## src/rtl/skew_prefix_pkg.sv

```systemverilog
// Shared constants, generate/propagate pair type and prefix operator for skew_prefix_adder8.
package skew_prefix_pkg;

  localparam int unsigned DEF_WIDTH       = 8;
  localparam int unsigned DEF_SERIAL_BITS = 4;

  typedef struct packed {
    logic g;
    logic p;
  } gp_t;

  // (G,P) o (G',P') = (G | P&G', P&P'); hi is the more significant span
  function automatic gp_t prefix_op(input gp_t hi, input gp_t lo);
    gp_t r;
    r.g = hi.g | (hi.p & lo.g);
    r.p = hi.p & lo.p;
    return r;
  endfunction

endpackage

```

## src/rtl/skew_prefix_adder8_cell.sv

```systemverilog
// One prefix operator node, shared by the serial chain and the Sklansky tree.
module prefix_cell
  import skew_prefix_pkg::*;
(
  input  logic g_hi,
  input  logic p_hi,
  input  logic g_lo,
  input  logic p_lo,
  output logic g,
  output logic p
);

  gp_t res_c;

  assign res_c = prefix_op('{g: g_hi, p: p_hi}, '{g: g_lo, p: p_lo});
  assign g     = res_c.g;
  assign p     = res_c.p;

endmodule

```

## src/rtl/skew_prefix_adder8.sv

```systemverilog
// Registered adder with a serial low-order carry chain and a Sklansky upper tree.
// Optional carry-in port enabled by defining SKEWPREFIX_CIN_EN.
module skew_prefix_adder8
  import skew_prefix_pkg::*;
#(
  parameter int unsigned WIDTH       = DEF_WIDTH,
  parameter int unsigned SERIAL_BITS = DEF_SERIAL_BITS
) (
  input  logic             clk,
  input  logic             rst_n,
  input  logic             in_valid,
  input  logic [WIDTH-1:0] a,
  input  logic [WIDTH-1:0] b,
`ifdef SKEWPREFIX_CIN_EN
  input  logic             cin,
`endif
  output logic [WIDTH-1:0] sum,
  output logic             cout,
  output logic             out_valid
);

  // Serial section always holds at least bit 0 and never exceeds the word.
  localparam int unsigned SER = (SERIAL_BITS < 1) ? 1 :
                                ((SERIAL_BITS > WIDTH) ? WIDTH : SERIAL_BITS);
  localparam int unsigned UPW = WIDTH - SER;
  localparam int unsigned LVL = (UPW > 1) ? $clog2(UPW) : 0;

  logic             cin_c;
  gp_t              gp     [WIDTH];
  logic             grp_g  [WIDTH];
  logic [WIDTH-1:0] sum_c;
  logic             cout_c;

`ifdef SKEWPREFIX_CIN_EN
  assign cin_c = cin;
`else
  assign cin_c = 1'b0;
`endif

  always_comb begin
    for (int i = 0; i < int'(WIDTH); i++) begin
      gp[i].g = a[i] & b[i];
      gp[i].p = a[i] ^ b[i];
    end
  end

  // Low-order ripple chain; carry-in is folded into the bit-0 node.
  for (genvar i = 0; i < int'(SER); i++) begin : gen_ser
    logic node_g;
    logic node_p;
    if (i == 0) begin : gen_first
      prefix_cell u_cell (
        .g_hi (gp[0].g),
        .p_hi (gp[0].p),
        .g_lo (cin_c),
        .p_lo (1'b0),
        .g    (node_g),
        .p    (node_p)
      );
    end else begin : gen_next
      prefix_cell u_cell (
        .g_hi (gp[i].g),
        .p_hi (gp[i].p),
        .g_lo (gen_ser[i-1].node_g),
        .p_lo (gen_ser[i-1].node_p),
        .g    (node_g),
        .p    (node_p)
      );
    end
    assign grp_g[i] = node_g;
  end

  // Sklansky tree over the late-arriving upper bits, indexed relative to SER.
  for (genvar k = 0; k <= int'(LVL); k++) begin : gen_lvl
    for (genvar j = 0; j < int'(UPW); j++) begin : gen_bit
      logic node_g;
      logic node_p;
      if (k == 0) begin : gen_leaf
        assign node_g = gp[int'(SER) + j].g;
        assign node_p = gp[int'(SER) + j].p;
      end else if (((j >> (k - 1)) & 1) == 1) begin : gen_comb
        localparam int SRC = ((j >> (k - 1)) << (k - 1)) - 1;
        prefix_cell u_cell (
          .g_hi (gen_lvl[k-1].gen_bit[j].node_g),
          .p_hi (gen_lvl[k-1].gen_bit[j].node_p),
          .g_lo (gen_lvl[k-1].gen_bit[SRC].node_g),
          .p_lo (gen_lvl[k-1].gen_bit[SRC].node_p),
          .g    (node_g),
          .p    (node_p)
        );
      end else begin : gen_pass
        assign node_g = gen_lvl[k-1].gen_bit[j].node_g;
        assign node_p = gen_lvl[k-1].gen_bit[j].node_p;
      end
    end
  end

  // Single final level joins each upper group prefix with the serial result.
  for (genvar j = 0; j < int'(UPW); j++) begin : gen_fin
    logic unused_p;
    prefix_cell u_cell (
      .g_hi (gen_lvl[LVL].gen_bit[j].node_g),
      .p_hi (gen_lvl[LVL].gen_bit[j].node_p),
      .g_lo (gen_ser[SER-1].node_g),
      .p_lo (gen_ser[SER-1].node_p),
      .g    (grp_g[int'(SER) + j]),
      .p    (unused_p)
    );
  end

  always_comb begin
    sum_c = '0;
    for (int i = 0; i < int'(WIDTH); i++) begin
      sum_c[i] = gp[i].p ^ ((i == 0) ? cin_c : grp_g[i-1]);
    end
    cout_c = grp_g[WIDTH-1];
  end

  always_ff @(posedge clk or negedge rst_n) begin
    if (!rst_n) begin
      sum       <= '0;
      cout      <= 1'b0;
      out_valid <= 1'b0;
    end else begin
      out_valid <= in_valid;
      if (in_valid) begin
        sum  <= sum_c;
        cout <= cout_c;
      end
    end
  end

endmodule

```

## config.mk

```make
export PLATFORM = ihp-sg13g2
export DESIGN_NAME = skew_prefix_adder8
export DESIGN_NICKNAME = d
export VERILOG_FILES = /design/src/rtl/skew_prefix_pkg.sv /design/src/rtl/skew_prefix_adder8_cell.sv /design/src/rtl/skew_prefix_adder8.sv
export SDC_FILE = /design/constraint.sdc
export NUM_CORES = 1
export LEC_CHECK = 0
export CAP_MARGIN = 30
export CORE_AREA = 20 20 83 86
export DETAILED_ROUTE_END_ITERATION = 10
export DIE_AREA = 0 0 103 106
export DONT_BUFFER_PORTS = 1
export GPL_TIMING_DRIVEN = 0
export PLACE_DENSITY = 0.52
export SLEW_MARGIN = 20
export SYNTH_ARGS = -nofsm -noshare
export SYNTH_HDL_FRONTEND = slang
export SYNTH_SLANG_ARGS = --single-unit
```

## constraint.sdc

```tcl
create_clock -name clk -period 1.7 [get_ports clk]
set_clock_uncertainty 0.2 [all_clocks]
set_input_delay 0.085 -clock clk [delete_from_list [all_inputs] [get_ports clk]]
set_output_delay 0.085 -clock clk [all_outputs]
set_load 0.01 [all_outputs]
```

==> impl_summary.md, run 1 <==
Outcome
The run finished with clean final reports.

Placed design
The instance count after placement with tap cells included is 84. The weighted congestion at the end of routability-driven global placement is 0.518. Detailed placement finished with a half-perimeter wire length of slightly above 2000 um. Prior to clock tree synthesis, the placed netlist has a worst setup slack of approximately 0.29 ns. The count of input and output buffers is 0.

Route
After detailed routing, no signal wire sits above Metal4. The wire length reported by the detailed router is 2790 um. In the routed design, unresolved DRC markers number 0. The number of nets with antenna violations after detailed routing is 0. In the detailed route, the total length drawn on Metal3 is 1160 um. The Metal4 wirelength from detailed routing is 49 um. The via count normalized by instance count is 6.33. The first detailed-routing pass ran for 4 iterations. Across all layers, the routed design uses between 600 and 700 vias.

The number of DRC violations after detailed-routing iteration 0 is 28. The wire length on Metal2 is 1580 um. The routed wire length per instance is 25.6 um.

Clock network
The clock passes through at most 2 buffers. Once the clock tree was built, the resizer swapped 0 gates to a different size. The TritonCTS clock tree is built. The clock input transition at the sequential cells of the worst setup and hold paths is 0.05 ns. At the later pin of the worst-skew pair, clock insertion delay measures around 0.15 ns.

The root cell of the clock tree is buf_2. Clock tree synthesis inserted a total of 3 buffers. The count of clock tree sinks is 10. In this run the number of H-tree levels came out at 1.

Synth
The synthesized netlist occupies a cell area of 1280 um^2. In this run, distinct cell masters in the synthesized netlist total 23. The post-synthesis sequential area ratio is 38.3%. The post-synth net total is 102. Ranked by total cell area, the synthesized netlist is headed by dfrbpq_1 (38%), xnor2_1 (9.1%), a221oi_1 (5.7%). After synthesis the netlist holds a flip-flop and latch count of 10. For this run, the number of Yosys warnings is 1. The top flip-flop cell by instance count after synthesis is dfrbpq_1. The number of instances in the synthesized netlist is 83. The synthesized design devotes to its leading area cell type between 30% and 40% of total area.

A synthesized cell averages 15.4 um^2. The biggest area contributor in the post-synthesis netlist is dfrbpq_1.

Global routing
The number of global-route vias before repair is 655. The initial antenna violation count is 0. The wire length of the first global-routing pass is 4360 um.

Entering global routing, the biggest net connects 11 pins. The remaining global-route overflow is 0. In the global route stage, overall resource usage came out at 3.64%.

Timing
After routing, the total negative slack on setup checks comes to 0 ns. The max-fanout violation count is 0. The setup-violating endpoint count in the final report is 0. The worst pin sits at a relative slew slack of 90.9%. For the pin with the worst max-slew slack, the measured transition is 0.227 ns. Setup repair after global routing left no endpoint under its margin. The final worst setup slack is roughly 0.18 ns. Derived from the worst setup path, the maximum achievable clock frequency is 659 MHz.

The hold violation total from the final report was 0. The final critical-path required period is around 1.5 ns. The worst path uses 89.3% of the clock period. The count of pins over their slew limit is 0.

Floorplan
The die height is approximately 110 um. The total area inside the core boundary comes to around 3800 um^2. The die is 103 um wide. The number of primary I/O pins is 29. The number of well-tap cells placed is 0. The cell row count is 16.

Once the floorplan was initialized, standard cells occupied between 30% and 40% of the core. The die covers 10900 um^2.

Setup path
Of all nets on the critical path, the largest fanout is 8. Data on the critical path is required at its endpoint by 1.54 ns. The critical path goes through dlygate4sd3_1 > buf_1 > buf_1 > nand4_1 > nand4_1 > dlygate4sd3_1. The capturing element type of the critical path is a register. For flop-to-flop paths, the worst setup slack is between 0.4 and 0.5 ns. On the worst path, the slowest cell contributes a delay of 0.39 ns. STA classifies the critical path startpoint as an input pin.

In this run the critical register-to-register path is captured at sum[7]. The depth of the worst register-to-register path is 3. At the worst endpoint, the arrival time is 1.36 ns. The cell with the largest stage delay on the worst path is dlygate4sd3_1. By startpoint and endpoint, the worst setup path is classified as input pin to register.

The origin of the critical flop-to-flop path is sum[7].

Power
The leakage component of the power is between 100 and 150 nW. Dividing total power by cell area gives a power density of 370 nW/um^2. The completed layout was analyzed and its total power is 0.606 mW. VDD sags by at most 1.27 mV.

Finish
The number of antenna diodes in the final layout is 0. The fill cell instance count of the final layout is about 240. The layout cell share with drive strength beyond 1 is approximately 4.6%. From synthesis to final layout, the design area changed by 28.1%. Once layout is complete, the utilization of the core stands at 43.4%. The final layout contains 130 nets.

The final standard cell count with taps included and fillers excluded is 109.

Min path
The origin of the worst min-delay path is in_valid. Along the worst hold path, the cell count comes to 3. The kind of path behind the tightest hold check is input pin to register. For hold timing, the worst endpoint is sum[5].

Flow run
The reported max-cap violation count is 0.
kinds of logic (layout without fill, tap and decap cells):
family,after synthesis,in the layout,synth area share [%]
and+or+nand+nor,35,35,25.2
AOI/OAI and AO/OA,14,14,12.9
xor gates and xnor gates,13,13,14.8
DFF,10,10,38.3
buffers and inverters,7,33,3.12
muxes,4,4,5.67
worst max path at each step:
| stage | start | end | slack, ns | cells past startpoint |
|---|---|---|---|---|
| after global placement | b[1] | cout | 0.30 | 6 |
| final | in_valid | sum[7] | 0.18 | 6 |
| after CTS | b[1] | sum[7] | 0.13 | 7 |
| after floorplan | b[1] | cout | 0.46 | 6 |
| after detailed placement | b[1] | cout | 0.29 | 6 |
| after global routing | b[1] | sum[7] | 0.08 | 8 |
layout make-up:
class	instances	area, um^2	share of cell area, %
multi-input combinational	66	749	45.7
sequential	10	490	29.9
timing repair buffer	23	332	20.3
inverter	6	32.7	1.99
clock buffer	3	27.2	1.66
buffer	1	7.26	0.443
worst max-delay path, delay by kind of cell:
kind / cells / cell delay (ns)
buffers and inverters: 4 / 1.07
AND/OR/NAND/NOR: 2 / 0.21
synth_stat cells (2+ instances only):
cell,n
inv_1,6
a22oi_1,2
or3_1,2
xor2_1,5
a21oi_1,3
nand4_1,3
a21o_1,2
nand3_1,3
a221oi_1,5
nor4_1,2
dfrbpq_1,10
mux2_1,4
nor2_1,6
nor3_1,4
xnor2_1,8
or2_1,2
o21ai_1,2
nand2_1,9
where the power goes:
group          switching [mW]  internal (mW)  total [mW]
combinational          0.0495         0.0826       0.132
sequential             0.0282          0.366       0.394
clock                  0.0449         0.0350      0.0801
layout by cell type, fill, tap and decap left out, types with 3 or more instances in the layout:
| cell | Yosys | final |
|---|---|---|
| inv_1 | 6 | 6 |
| nand3_1 | 3 | 3 |
| xnor2_1 | 8 | 8 |
| buf_2 | 0 | 4 |
| dfrbpq_1 | 10 | 10 |
| a21oi_1 | 3 | 3 |
| nand2_1 | 9 | 9 |
| a221oi_1 | 5 | 5 |
| buf_1 | 1 | 5 |
| nand4_1 | 3 | 3 |
| xor2_1 | 5 | 5 |
| mux2_1 | 4 | 4 |
| nor2_1 | 6 | 6 |
| dlygate4sd3_1 | 0 | 18 |
| nor3_1 | 4 | 4 |
metal layers:
metal   global-route usage [%]  vias to the layer above
Metal5                       0                        -
Metal1                       -                      360
Metal3                    4.90                       13
Metal4                       0                        0
Metal2                    10.5                      317
sequential cells by signal, indices dropped and copies added (netlist names):
signal and cells:
cout 1, sum 8, out_valid 1
through the flow:
stage	hold WS (ns)	instance area, um^2
3_5_place_dp	-0.0794	1290
5_1_grt	0.0111	1640
6_report	0.00744	1640
4_1_cts	0.00506	1610
3_3_place_gp	-0.0795	1280
2_1_floorplan	-0.0828	1280
timing repair:
action / in CTS / in global routing
hold buffers: 18 / 0
endpoints found under the hold margin: 19 / 0
setup buffers: 0 / 3
endpoints found under the setup margin: 0 / 1
Power figures use the tool's default switching activity.
==> run 2, diff against run 1 <==
Settings changed: ABC_AREA set to 1, PLACE_DENSITY 0.52 to 0.47.
Clock period 1.7 ns to 1.5 ns, I/O delays scaled along.
==> run 2 against run 1 <==
Die area unchanged. Hold slack got worse by 0.0045 ns. Register-to-register slack about the same. Flip-flop and latch count is the same. Combinational power increased by 8%. Sequential power grew 7.9%. Sequential share of layout area is 0.68 points higher. Via count is 28% lower. First-iteration DRC count fell by 93%. Area after synthesis is 14% lower. Setup slack got worse by 0.090 ns. Synthesized cell count shrank 14%. Largest cell class unchanged. Highest routed layer unchanged.
==> impl_summary.md, run 2 <==
Finish
The library cells used most frequently in the layout, excluding fill and tap cells, are dlygate4sd3_1 (26), nand2_2 (14), nand2_1 (13), dfrbpq_1 (10). The number of nets in the finished design is 126. For this run, the share of the core covered by cells in the final layout is 42.5%. The largest registers in the layout are sum (8), cout (1), out_valid (1). The most common cell after layout, fill and taps aside is dlygate4sd3_1. The repair_antennas step left the layout with diodes totalling 0.

The final standard cell count with taps included and fillers excluded is 105. Counting flops per register, the top entry is sum. The register with the most flip-flops in the layout has 8 of them.

The relative area change from synthesis to final layout is 45.2%. Cells with a size suffix above 1 make up 18.1% of the layout.

Route
The wire length reported by the detailed router is 2350 um. For this run, design rule violations remaining after detail routing come to 0. Dividing the detail-routed wire length by the instance count gives approximately 22 um. The number of detailed-routing iterations run before antenna repair is 2.

Dividing the detail-routed via count by the number of cells gives about 4.7. The number of DRC violations after detailed-routing iteration 0 is 2. The count of nets left with antenna violations once routing finished came out at 0.

The routed layout has between 400 and 500 vias.

Setup path
Of all nets on the critical path, the largest fanout is 2. The longest individual stage delay on the worst path is 0.39 ns. The worst setup path is captured at a register. The signal on the critical path passes through dlygate4sd3_1 > nor2_2 > o21ai_1 > nand2_1 > nand2_2 > dlygate4sd3_1 > xnor2_1 > a21oi_1. By startpoint and endpoint, the worst setup path is classified as input pin to register. The origin of the critical flop-to-flop path is sum[0]. The first element of the critical path is b[1]. Counting stages on the worst path, the most repeated cell is dlygate4sd3_1. Data on the critical path arrives at its endpoint at 1.24 ns. On the critical path, the stage with the largest delay is an instance of dlygate4sd3_1. The critical path required time is 1.33 ns. The startpoint class of the critical path is an input pin.

Synth
Counting every net in the synthesized netlist gives 90. The cell count after synthesis came out at 71. For this run, the number of Yosys warnings is 1. The post-synthesis area per instance is 15.5 um^2.

Summing the areas of all compound-gate instances in the mapped netlist gives 6.58% of the synthesized area. The top cell type by area accounts for 44.4% of the synthesized area. The post-synthesis sequential area ratio is 44.4%. For this run, the leading register cell type out of synthesis is dfrbpq_1.

The count of state elements after synthesis is 10. The portion of netlist area occupied by mux cells is 0%. The commonest cells after synthesis are nand2_2 (14), nand2_1 (13), dfrbpq_1 (10), nor2_1 (8), xor2_1 (7). Counting distinct cell types in the post-synthesis netlist gives 12. The area share of xor/xnor cells in the synthesized design is around 16%. The leading cell type by number of instances after synthesis is nand2_2. In this run the cell area of the synthesized design comes to approximately 1100 um^2. After synthesis, the cell types taking the most area are dfrbpq_1 (44%), nand2_2 (14%), xor2_1 (9.2%). The synthesized-area fraction occupied by and/or/nand/nor cells is 30.1%. After synthesis, the largest family of logic cells by area is simple AND/OR/NAND/NOR gates. The library cell occupying the most area in the post-synthesis netlist is dfrbpq_1.

Clock network
The maximum level of the CTS H-tree is 1. The clock input transition at the sequential cells of the worst setup and hold paths is 0.06 ns. The clock latency reported for the late side of the worst-skew pair is approximately 0.16 ns. The maximum number of buffers from clock root to sink is 2.

TritonCTS built the clock tree. The root cell of the clock tree is buf_2. The number of clock buffers inserted by TritonCTS is 3. Clock tree synthesis found a total of 10 sinks.

Placed design
The count of input and output buffers is 0. The instance count after placement with tap cells included is 72. Timing analysis after detailed placement gives a worst setup slack of between 0.2 and 0.25 ns. Summed over all nets, the half-perimeter wirelength after detailed placement is 1700 um. The weighted congestion at the end of routability-driven global placement is 0.509.

Floorplan
The core area is 3770 um^2. For this design the top-level I/O count stands at 29. Row generation in the floorplan step produced 16 rows. The floorplan step defined a die boundary enclosing around 11000 um^2. The design received a total of 0 well taps at floorplan. The initial standard-cell utilization of the core is approximately 30%. The die is 106 um tall. The die is 103 um wide.

Min path
The origin of the worst min-delay path is a[1]. The worst hold path belongs to the class input pin to register.

Power
Power comes to 0.659 mW. For this design the static power due to leakage is 149 nW. The power density relative to cell area is 411 nW/um^2. The worst supply voltage drop on vdd is between 1.5 and 2 mV.

Global routing
The maximum number of pins on one net before global-route repair is 11. The number of global-route vias before repair is 541. The total global-route track usage is 3.15%. The remaining global-route overflow is 0. The initial antenna violation count is 0.

The first global-routing pass estimated 3640 um of wire.

Timing
The max-fanout violation count is 0. Setup repair after global routing left no endpoint under its margin. In the finished design, the share of the clock period the worst path needs comes to 93.9%.

The smallest clock period supported by the final layout is computed as about 1.4 ns. The summed negative setup slack over all endpoints is 0 ns. In this run the tightest slew margin relative to its limit is 91.1%. Static timing analysis puts the maximum clock frequency at 710 MHz.

At the pin with the least slew margin, the transition time is 0.224 ns. Setup violations remaining at the end of the flow were counted as 0. The hold violation total from the final report is 0.

The count of pins over their slew limit was 0. The final worst setup slack is 0.0917 ns.

Outcome
The run finished with clean final reports.

Flow run
Max-cap violations in this run came to 0.
## run 2: final cells by class
type                       count  area [um^2]
fill                         234         2170
multi-input combinational     58          582
sequential                    10          490
timing repair buffer          31          468
clock buffer                   3         27.2
buffer                         1         23.6
inverter                       2         10.9
## run 2: cell families after synthesis
logic type	Yosys count
and+or+nand+nor	38
xor gates and xnor gates	12
DFF	10
AOI/OAI and AO/OA	8
buffers and inverters	3
## run 2: worst max-delay path, delay by kind of cell
| kind | cells | cell delay (ns) |
|---|---|---|
| simple gates | 3 | 0.16 |
| xor+xnor | 1 | 0.09 |
| compound gates | 2 | 0.15 |
| buf+inv | 2 | 0.76 |
## run 2: metrics by stage
step / hold WS, ns / instance area (um^2)
3_3_place_gp: -0.0879 / 1100
4_1_cts: 0.00617 / 1580
2_1_floorplan: -0.0928 / 1100
6_report: 0.00291 / 1600
5_1_grt: 0.0224 / 1600
3_5_place_dp: -0.0864 / 1110
## run 2: routing by layer
layer	wire length (um)	track usage, %	vias to the layer above	part of all wire [%]
Metal1	-	-	300	-
Metal2	1320	8.05	191	56
Metal3	1010	5.00	6	43
Metal4	16	0	0	0.68
Metal5	0	0	-	0
## run 2: worst paths after layout
| path | cells after the start | end | slack (ns) |
|---|---|---|---|
| max in group asynchronous | 2 | sum[3] | 0.57 |
| worst max register to register | 3 | sum[0] | 0.47 |
| min in group asynchronous | 1 | sum[7] | 0.24 |
| worst min register to register | 2 | sum[4] | 0.14 |
| worst min-delay path | 4 | sum[1] | 0.003 |
| worst max-delay path | 8 | sum[3] | 0.09 |
## run 2: power by group
part | switching [mW] | total [mW] | internal (mW)
Clock | 0.0517 | 0.0915 | 0.0397
Sequential | 0.0253 | 0.425 | 0.400
Combinational | 0.0538 | 0.142 | 0.0884
## run 2: repair_timing
item                       4_1_cts  5_1_grt
setup endpoints to repair        0        4
hold buffers                    27        0
hold endpoints to repair        20        0
resized for setup                0        2
setup buffers                    0        2
